`src/rtl/cpu_ctrl_fsm_if.sv`:
```
// Bus bundle between the CPU control FSM and its neighbours: instruction
// memory handshake, register-file read/write controls and ALU controls.
//   master : control FSM side (drives fetch request, ALU and regfile controls)
//   slave  : memory / regfile / ALU side (returns fetch data, rs1 data, zero flag)
interface cpu_ctrl_fsm_if;
    // instruction memory handshake
    logic [7:0] instr_addr;
    logic       instr_req;
    logic       instr_valid;
    logic [7:0] instr_rdata;
    // register-file read side
    logic [1:0] rs1_addr;
    logic [1:0] rs2_addr;
    logic [7:0] rs1_data;
    // ALU controls and status
    logic [1:0] alu_op;
    logic       imm_sel;
    logic [1:0] imm2;
    logic       zero_flag;
    // register-file writeback
    logic       wb_en;
    logic [1:0] wb_addr;
    logic       wb_sel;
    logic [7:0] wb_imm;
    // status
    logic       halted;

    modport master (
        output instr_addr, instr_req, rs1_addr, rs2_addr,
               alu_op, imm_sel, imm2, wb_en, wb_addr, wb_sel, wb_imm, halted,
        input  instr_valid, instr_rdata, rs1_data, zero_flag
    );

    modport slave (
        input  instr_addr, instr_req, rs1_addr, rs2_addr,
               alu_op, imm_sel, imm2, wb_en, wb_addr, wb_sel, wb_imm, halted,
        output instr_valid, instr_rdata, rs1_data, zero_flag
    );
endinterface

```
`src/rtl/cpu_ctrl_fsm.sv`:
```
// Multi-cycle control unit for the 8-bit CPU.
// Fetches instruction bytes over a req/valid handshake, decodes them and
// sequences the ALU, register file and branch resolution.
// Ports:
//   clk  : system clock, rising edge
//   rst  : synchronous active-high reset (aborts any operation in flight)
//   bus  : cpu_ctrl_fsm_if.master -- fetch handshake, regfile and ALU controls
// Outputs on the bus are decoded from the registered state/PC/IR/imm byte;
// instr_req and wb_en are additionally masked by rst so a reset cycle
// neither accepts a fetch nor writes the register file.
module cpu_ctrl_fsm #(
    parameter logic [7:0] RESET_PC = 8'h00
) (
    input  logic              clk,
    input  logic              rst,
    cpu_ctrl_fsm_if.master    bus
);

    localparam int unsigned PC_W = 8;
    localparam int unsigned IR_W = 8;

    localparam logic [2:0] S_FETCH  = 3'd0;
    localparam logic [2:0] S_DECODE = 3'd1;
    localparam logic [2:0] S_EXEC   = 3'd2;
    localparam logic [2:0] S_WB     = 3'd3;
    localparam logic [2:0] S_FETCH2 = 3'd4;
    localparam logic [2:0] S_HALT   = 3'd5;

    localparam logic [2:0] OP_ADD  = 3'b000;
    localparam logic [2:0] OP_SUB  = 3'b001;
    localparam logic [2:0] OP_NAND = 3'b010;
    localparam logic [2:0] OP_ADDI = 3'b011;
    localparam logic [2:0] OP_SUBI = 3'b100;
    localparam logic [2:0] OP_BZ   = 3'b101;
    localparam logic [2:0] OP_LDI  = 3'b110;
    localparam logic [2:0] OP_HALT = 3'b111;

    localparam logic [1:0] ALU_ADD  = 2'b00;
    localparam logic [1:0] ALU_SUB  = 2'b01;
    localparam logic [1:0] ALU_NAND = 2'b10;
    localparam logic [1:0] ALU_NULL = 2'b11;

    logic [2:0]      state_q, state_d;
    logic [PC_W-1:0] pc_q,    pc_d;
    logic [IR_W-1:0] ir_q,    ir_d;
    logic [7:0]      imm_q,   imm_d;

    logic [2:0] op;
    logic [1:0] rd;
    logic [1:0] rs;
    logic [1:0] alu_op_c;
    logic       is_imm_c;
    logic       instr_req_c;

    // IR[2] carries no meaning in this ISA
    logic unused_ir2;
    assign unused_ir2 = ir_q[2];

    assign op = ir_q[7:5];
    assign rd = ir_q[4:3];
    assign rs = ir_q[1:0];

    // ALU function and operand select for the register/immediate ALU ops
    always_comb begin
        alu_op_c = ALU_NULL;
        is_imm_c = 1'b0;
        case (op)
            OP_ADD:  alu_op_c = ALU_ADD;
            OP_SUB:  alu_op_c = ALU_SUB;
            OP_NAND: alu_op_c = ALU_NAND;
            OP_ADDI: begin alu_op_c = ALU_ADD; is_imm_c = 1'b1; end
            OP_SUBI: begin alu_op_c = ALU_SUB; is_imm_c = 1'b1; end
            default: alu_op_c = ALU_NULL;
        endcase
    end

    // state, PC, IR and immediate byte registers
    always_ff @(posedge clk) begin
        if (rst) begin
            state_q <= S_FETCH;
            pc_q    <= RESET_PC;
            ir_q    <= '0;
            imm_q   <= '0;
        end else begin
            state_q <= state_d;
            pc_q    <= pc_d;
            ir_q    <= ir_d;
            imm_q   <= imm_d;
        end
    end

    // next-state and output decode
    always_comb begin
        state_d     = state_q;
        pc_d        = pc_q;
        ir_d        = ir_q;
        imm_d       = imm_q;
        instr_req_c = 1'b0;

        bus.instr_addr = pc_q;
        bus.instr_req  = 1'b0;
        bus.rs1_addr   = rd;
        bus.rs2_addr   = rs;
        bus.alu_op     = ALU_NULL;
        bus.imm_sel    = 1'b0;
        bus.imm2       = 2'b00;
        bus.wb_en      = 1'b0;
        bus.wb_addr    = rd;
        bus.wb_sel     = 1'b0;
        bus.wb_imm     = imm_q;
        bus.halted     = 1'b0;

        case (state_q)
            S_FETCH: begin
                instr_req_c   = ~rst;
                bus.instr_req = instr_req_c;
                if (instr_req_c && bus.instr_valid) begin
                    ir_d    = bus.instr_rdata;
                    pc_d    = PC_W'(pc_q + PC_W'(1));
                    state_d = S_DECODE;
                end
            end

            S_DECODE: begin
                case (op)
                    OP_LDI:  state_d = S_FETCH2;
                    OP_HALT: state_d = S_HALT;
                    default: state_d = S_EXEC;
                endcase
            end

            S_EXEC: begin
                if (op == OP_BZ) begin
                    // ALU held on NULL so zero_flag reflects the last ALU op
                    if (bus.zero_flag) begin
                        pc_d = bus.rs1_data;
                    end
                    state_d = S_FETCH;
                end else begin
                    bus.alu_op  = alu_op_c;
                    bus.imm_sel = is_imm_c;
                    bus.imm2    = is_imm_c ? rs : 2'b00;
                    state_d     = S_WB;
                end
            end

            S_WB: begin
                bus.wb_en = ~rst;
                if (op == OP_LDI) begin
                    bus.wb_sel = 1'b1;
                end else begin
                    // keep ALU inputs as in EXEC so the result is stable
                    bus.alu_op  = alu_op_c;
                    bus.imm_sel = is_imm_c;
                    bus.imm2    = is_imm_c ? rs : 2'b00;
                end
                state_d = S_FETCH;
            end

            S_FETCH2: begin
                instr_req_c   = ~rst;
                bus.instr_req = instr_req_c;
                if (instr_req_c && bus.instr_valid) begin
                    imm_d   = bus.instr_rdata;
                    pc_d    = PC_W'(pc_q + PC_W'(1));
                    state_d = S_WB;
                end
            end

            S_HALT: begin
                bus.halted = 1'b1;
            end

            default: state_d = S_FETCH;
        endcase
    end

endmodule
```
`src/flat_wrapper.sv`:
```
// flat-port wrapper written by rule: the top's interface ports become plain ports
module cpu_ctrl_fsm_flat 
#(
    parameter logic [7:0] RESET_PC = 8'h00
)
  (clk, rst, bus_instr_addr, bus_instr_req, bus_rs1_addr, bus_rs2_addr, bus_alu_op, bus_imm_sel, bus_imm2, bus_wb_en, bus_wb_addr, bus_wb_sel, bus_wb_imm, bus_halted, bus_instr_valid, bus_instr_rdata, bus_rs1_data, bus_zero_flag);
  cpu_ctrl_fsm_if bus_i ();
  input  logic clk;
  input  logic rst;
  output wire logic [$bits(bus_i.instr_addr)-1:0] bus_instr_addr;
  output wire logic [$bits(bus_i.instr_req)-1:0] bus_instr_req;
  output wire logic [$bits(bus_i.rs1_addr)-1:0] bus_rs1_addr;
  output wire logic [$bits(bus_i.rs2_addr)-1:0] bus_rs2_addr;
  output wire logic [$bits(bus_i.alu_op)-1:0] bus_alu_op;
  output wire logic [$bits(bus_i.imm_sel)-1:0] bus_imm_sel;
  output wire logic [$bits(bus_i.imm2)-1:0] bus_imm2;
  output wire logic [$bits(bus_i.wb_en)-1:0] bus_wb_en;
  output wire logic [$bits(bus_i.wb_addr)-1:0] bus_wb_addr;
  output wire logic [$bits(bus_i.wb_sel)-1:0] bus_wb_sel;
  output wire logic [$bits(bus_i.wb_imm)-1:0] bus_wb_imm;
  output wire logic [$bits(bus_i.halted)-1:0] bus_halted;
  input wire logic [$bits(bus_i.instr_valid)-1:0] bus_instr_valid;
  input wire logic [$bits(bus_i.instr_rdata)-1:0] bus_instr_rdata;
  input wire logic [$bits(bus_i.rs1_data)-1:0] bus_rs1_data;
  input wire logic [$bits(bus_i.zero_flag)-1:0] bus_zero_flag;
  assign bus_instr_addr = bus_i.instr_addr;
  assign bus_instr_req = bus_i.instr_req;
  assign bus_rs1_addr = bus_i.rs1_addr;
  assign bus_rs2_addr = bus_i.rs2_addr;
  assign bus_alu_op = bus_i.alu_op;
  assign bus_imm_sel = bus_i.imm_sel;
  assign bus_imm2 = bus_i.imm2;
  assign bus_wb_en = bus_i.wb_en;
  assign bus_wb_addr = bus_i.wb_addr;
  assign bus_wb_sel = bus_i.wb_sel;
  assign bus_wb_imm = bus_i.wb_imm;
  assign bus_halted = bus_i.halted;
  assign bus_i.instr_valid = bus_instr_valid;
  assign bus_i.instr_rdata = bus_instr_rdata;
  assign bus_i.rs1_data = bus_rs1_data;
  assign bus_i.zero_flag = bus_zero_flag;
  cpu_ctrl_fsm #(.RESET_PC(RESET_PC)) u_core (.clk(clk), .rst(rst), .bus(bus_i));
endmodule
```
`config.mk`:
```
export PLATFORM = asap7
export DESIGN_NAME = cpu_ctrl_fsm_flat
export DESIGN_NICKNAME = d
export VERILOG_FILES = /design/src/rtl/cpu_ctrl_fsm_if.sv /design/src/rtl/cpu_ctrl_fsm.sv /design/src/flat_wrapper.sv
export SDC_FILE = /design/constraint.sdc
export NUM_CORES = 1
export LEC_CHECK = 0
export BUFFER_PORTS_ARGS = -buffer_cell BUFx2_ASAP7_75t_R
export CAP_MARGIN = 0
export CORE_MARGIN = 2
export CORE_UTILIZATION = 50
export CORNER = BC
export CTS_BUF_LIST = BUFx4_ASAP7_75t_R
export DETAILED_ROUTE_END_ITERATION = 8
export MAX_ROUTING_LAYER = M5
export PLACE_DENSITY = 0.88
export SLEW_MARGIN = 20
export SYNTH_ARGS = -nofsm -noshare
export SYNTH_HDL_FRONTEND = slang
export SYNTH_SLANG_ARGS = --single-unit
```
`constraint.sdc`:
```
# times in ps, capacitances in fF
create_clock -name clk -period 440 [get_ports clk]
set_input_delay 44 -clock clk [delete_from_list [all_inputs] [get_ports clk]]
set_output_delay 44 -clock clk [all_outputs]
set_load 1 [all_outputs]
```
==> reports/qor.yml, run 1 <==
place:
  port_buffers: 50
  place.gp.congestion: 0.531
  placed_area_um2: 25.4
  hpwl_um: 377
flow_run:
  cap_viol_max_count: 0
floorplan:
  die_y_um: 10.7
  die_area_um2: 114
  core_um2: 43.0
  io_pins: 51
  die_w_um: 10.7
  rows: 24
  initial_utilization_pct: 52.1
setup_path:
  rr_worst_depth: 5
  cp.required_ps: 396
  slowest_stage: "DFFHQNx1"
  timing.critical_path.cells: "INVx1 > NAND2x1 > INVx1 > OA211x2 > INVx1 > BUFx2"
  critPathLaunchType: "register"
  crit_type: "reg -> out"
  cp_top_family: "flip-flops"
  cp_max_fo: 10
  cp_slowest_stage_delay_ps: 64
  worst-path-stages: 6
  cpMostUsedCell: "INVx1"
  crit_arrival_ps: 211
  path_buf_inv: 4
  critPathCaptureType: "output pin"
drt:
  drtIter0Drc: 48
  wl_m3_um: 213
  wl_m4_um: 51
  vias_per_cell: 6.43
  wl_um: 474
  drc_errors: 0
  wl_m2_um: 158
  antenna_left: 0
  vias: 1755
  routedWlPerCell_um: 1.74
  dr.pass1.iters: 3
logic_synthesis:
  synth_seq_cells: 26
  ys_types: 28
  ys.warnings.count: 1
  synth_cells: 193
  synthArstFlopShare_pct: 0
  yosysSeqAreaShare_pct: 33.8
  ys.flop_type: "DFFHQNx1"
  synth_fp_nets: 213
  syn_area_um2: 22.4
  avgSynthCellArea_um2: 0.116
global_route:
  grt_first_pass_wirelength_um: 752
  grt-ovfl-total: 0
  grtUsageTotal_pct: 6.60
  grt_pass1_vias: 1658
  grt_start_max_net_pins: 23
sta:
  hold_violations: 0
  whs_ps: 15.7
  layout_min_cycle_time_ps: 255
  drv_slew: 0
  slew_headroom_pct: 72.0
  rsz0062_at_grt: "no"
  fmax_mhz: 3930
  fin_crit_sh_pct: 57.9
  fin_skew_ps: 2.44
  final-setup-viol-count: 0
  tightestPinTransition_ps: 89.5
  finalSetupTns_ps: 0
finish:
  antenna_cells: 0
  fin_area_um2: 25.8
  nets: 246
  syn_to_final_growth_pct: 15.1
  drive_above_1_share_pct: 40.0
  fill_cells: 249
  final_core_util_pct: 60.0
clock_tree:
  path_clk_slew_ps: 21
  cts_buffers: 3
  cts.sinks: 26
  htreeDepth: 1
  postCtsSetupRepairBufs: 0
  cts.hold.buffers_added: 0
  cts-root-buf: "BUFx4"
  ctsResizeCount: 0
  cts_tree: "done"
  clockBufferDepth: 2
  clk_latency_ps: 41
pwr:
  power.switching_uw: 58.6
  swShare_pct: 30.3
  internal_power_uw: 135
  clock_power_share_pct: 24.0
  p_leak_nw: 16.1
  p_per_area_nw_per_um2: 7490
  p_seq_share_pct: 53.1
  peakVddDrop_mv: 1.79
  comb_power_share_pct: 23.0
outcome:
  outcome: "finished clean"
min_path:
  hp-class: "in -> reg"
  hold_depth: 2
cell usage in the layout, fill, tap and decap left out, types with 2 or more instances in the layout:
| cell | n |
|---|---|
| AOI21x1 | 3 |
| AO32x1 | 14 |
| OR4x1 | 6 |
| OAI21x1 | 2 |
| INVx1 | 33 |
| NOR2x1 | 6 |
| BUFx2 | 50 |
| OA21x2 | 11 |
| OR3x1 | 7 |
| OR2x2 | 8 |
| AND3x1 | 2 |
| OAI22x1 | 2 |
| DFFHQNx1 | 26 |
| NAND2x1 | 16 |
| BUFx4 | 3 |
| OA211x2 | 10 |
| AO21x1 | 16 |
final timing paths:
kind	start	endpoint	slack (ps)
worst min register to register	u_core.bus.instr_addr[7]$_SDFFE_PP0P_	u_core.bus.instr_addr[7]$_SDFFE_PP0P_	46
worst min-delay path	bus_instr_rdata[2]	u_core.bus.wb_imm[2]$_SDFFE_PP0P_	16
worst max register to register	u_core.state_q[2]$_SDFFE_PP0P_	u_core.bus.instr_addr[2]$_SDFFE_PP0P_	241
worst max-delay path	u_core.state_q[1]$_SDFFE_PP0P_	bus_alu_op[0]	185
per-stage QoR:
step / total power [mW] / worst slack (ps) / cells
floorplan: 0.146 / 258 / 193
global placement: 0.150 / 235 / 269
detailed placement: 0.151 / 233 / 269
CTS: 0.194 / 187 / 273
global route: 0.198 / 178 / 273
finish: 0.193 / 185 / 273
logic make-up after synthesis:
logic type,synth area share (%)
xor+xnor,0.715
buf+inv,15.7
compound gates,28.9
flops,33.8
simple gates,20.8
sequential cells by signal, summed over array words and instances, names as in the netlist:
register / cells
u_core.bus.instr_addr: 8
u_core.ir_q: 7
u_core.state_q: 3
u_core.bus.wb_imm: 8
area by class of cell:
class                           count  area [um2]  share of cell area [%]
Multi-Input combinational cell    111        11.3                    43.8
Timing Repair Buffer               50        3.65                    14.1
Sequential cell                    26        7.58                    29.4
Clock inverter                      1      0.0729                   0.282
Tap cell                           48        1.40                    5.42
Clock buffer                        3       0.306                    1.19
Inverter                           34        1.50                    5.82
cells in the mapped netlist (2+ instances only):
library cell  count  area share [%]
DFFHQNx1         26              34
INVx1            33             6.4
OA211x2          10             5.2
OR4x1             6             2.7
NAND2x1          16             6.2
AND3x1            2            0.78
OA21x2           11             5.0
OAI22x1           2             1.3
OR2x2             8             3.1
BUFx2            15             4.9
AOI21x1           3             1.6
AO32x1           14             7.3
NOR2x1            6             2.3
BUFx6f            5             3.3
AO21x1           16             6.2
OAI21x1           2             1.0
OR3x1             7             2.7
metal layers:
metal	GRT usage (%)	share of wire (%)	vias to the layer above
M1	-	-	713
M6	-	0	0
M4	2.15	11	36
M5	3.50	10	0
M7	-	0	-
M3	9.20	45	104
M2	10.2	33	902
power groups by stage:
stage                     Combinational, mW  Sequential [mW]  Clock, mW
after floorplan                      0.0441            0.102          0
after global placement               0.0442            0.106          0
after detailed placement             0.0447            0.106          0
after CTS                            0.0448            0.103     0.0462
after global routing                 0.0470            0.103     0.0483
final                                0.0445            0.103     0.0463
Note: power is estimated with default switching activity, not from simulation.
==> run 2: changes to the inputs <==
- CORE_UTILIZATION: 50 -> 49
- PLACE_DENSITY: 0.88 -> 0.89
- clock period: 440 -> 204 ps (I/O delays scaled with it)
==> reports/qor.yml, run 2 (synthesis results as in run 1) <==
drt:
  wl_m4_um: 45  # -12%
  antenna_left: 0  # unchanged
  drtIter0Drc: 44  # -8.3%
  vias_per_cell: 6.21  # -3.5%
  vias: 1812  # +3.2%
  wl_um: 506  # +6.8%
  routedWlPerCell_um: 1.73  # -0.20%
  wl_m3_um: 249  # +17%
  drc_errors: 0  # unchanged
  wl_m2_um: 168  # +6.3%
  dr.pass1.iters: 3  # unchanged
place:
  place.gp.congestion: 0.517  # -2.6%
  port_buffers: 50  # unchanged
  dp_cells: 277  # +3.0%
  dp_slack_ps: 15.3  # -218 ps
  hpwl_um: 406  # +7.7%
sta:
  hold_violations: 0  # unchanged
  slew_headroom_pct: 71.9  # -0.13 points
  rsz0062_at_grt: "no"
  fmax_mhz: 5070
  tightestPinTransition_ps: 89.9  # +0.419 ps
  fin_crit_sh_pct: 96.6
  finalSetupTns_ps: 0  # unchanged
  layout_min_cycle_time_ps: 197
  timing.final.ws_setup_ps: 6.95  # -178 ps
  final-setup-viol-count: 0  # unchanged
  drv_slew: 0  # unchanged
  whs_ps: 2.00  # -13.7 ps
  fin_skew_ps: 1.75  # -0.697 ps
flow_run:
  cap_viol_max_count: 0  # unchanged
clock_tree:
  clk_latency_ps: 40  # about the same
  clockBufferDepth: 2  # unchanged
  path_clk_slew_ps: 21  # about the same
  cts_buffers: 3  # unchanged
  cts-root-buf: "BUFx4"
  htreeDepth: 1  # unchanged
  cts.sinks: 26  # unchanged
  cts_tree: "done"
floorplan:
  core_um2: 43.4  # +0.81%
  rows: 24  # unchanged
  die_y_um: 10.8  # +0.64%
  io_pins: 51  # unchanged
  die_area_um2: 116  # +1.3%
  initial_utilization_pct: 51.7  # -0.42 points
  die_w_um: 10.8  # +0.64%
setup_path:
  cp.required_ps: 184  # -212 ps
  cp_max_fo: 7  # -3
  crit_arrival_ps: 177  # -34 ps
  critPathLaunchType: "register"
  crit_type: "reg -> out"
  critPathCaptureType: "output pin"
finish:
  drive_above_1_share_pct: 45.5  # +5.5 points
  fill_cells: 241  # -3.2%
  final_cell_mix: "BUFx2, INVx1, DFFHQNx1, NAND2x1, AO21x1"
  final_cells: 292  # +7.0%
  syn_to_final_growth_pct: 22.0
  final_core_util_pct: 63.1  # +3.1 points
  seq_area_um2: 7.61  # +0.38%
  nets: 265  # +7.7%
  antenna_cells: 0  # unchanged
  final_common_cell: "BUFx2"
  multiInputGateArea_um2: 11.3  # unchanged
outcome:
  outcome: "finished clean"
global_route:
  grtUsageTotal_pct: 6.95  # +0.35 points
  grt_start_max_net_pins: 23  # unchanged
  grt-ovfl-total: 0  # unchanged
  grt_first_pass_wirelength_um: 787  # +4.7%
  grt_pass1_vias: 1780  # +7.4%
min_path:
  hp-class: "in -> reg"
pwr:
  p_leak_nw: 17.8  # +10%
  p_per_area_nw_per_um2: 15700  # +110%
  peakVddDrop_mv: 3.85  # +120%
-- run 2: changes by cell type in the layout (fill, tap and decap cells not counted), sizes merged --
cell	before	now
BUF	53	72
-- run 2: power by group --
group          internal [mW]  switching [mW]  total, mW
Sequential             0.205         0.00998      0.215
Clock                 0.0373          0.0598     0.0971
Combinational         0.0585          0.0588      0.117
-- run 2: what timing repair did --
action	CTS	global route
hold buffers	9	0
pin swaps	0	1
endpoints found under the setup margin	5	1
setup buffers	1	1
resized for setup	1	1
hold endpoints to repair	19	0
-- run 2: worst paths after layout --
check,startpoint,to,slack (ps),cells past startpoint
worst max register to register,u_core.state_q[1]$_SDFFE_PP0P_,u_core.ir_q[7]$_SDFFE_PP0P_,21,6
worst min register to register,u_core.bus.instr_addr[7]$_SDFFE_PP0P_,u_core.bus.instr_addr[7]$_SDFFE_PP0P_,46,2
worst max-delay path,u_core.ir_q[7]$_SDFFE_PP0P_,bus_imm2[0],7,6
worst min-delay path,bus_rs1_data[5],u_core.bus.instr_addr[5]$_SDFFE_PP0P_,2,3
-- run 2: cell type report --
class | instances | area share (%)
inverters | 34 | 5.49
multi-input cells | 111 | 41.3
well taps | 48 | 5.11
flip-flops and latches | 26 | 27.8
clock buffers | 3 | 1.12
repair buffers | 69 | 18.9
clock inverters | 1 | 0.213
-- run 2: stage by stage --
stage	total power [mW]	instance area [um2]
floorplan	0.315	22.4
global placement	0.331	26.1
detailed placement	0.333	26.1
CTS	0.429	27.3
global route	0.441	27.4
finish	0.429	27.4
-- run 2: metal layers --
metal	vias to the layer above	global-route usage (%)	share of wire, %
M1	751	-	-
M2	908	9.88	33
M3	116	11.0	49
M4	37	1.92	8.9
M5	0	3.22	8.7
M6	0	-	0
M7	-	-	0
-- run 2: worst max-delay path, stage by stage (launching register included) --
cell and delay (ps):
DFFHQNx1 43, BUFx3 20, INVx1 7, OR3x1 20, AO21x1 21, NOR2x1 9
BUFx2 14
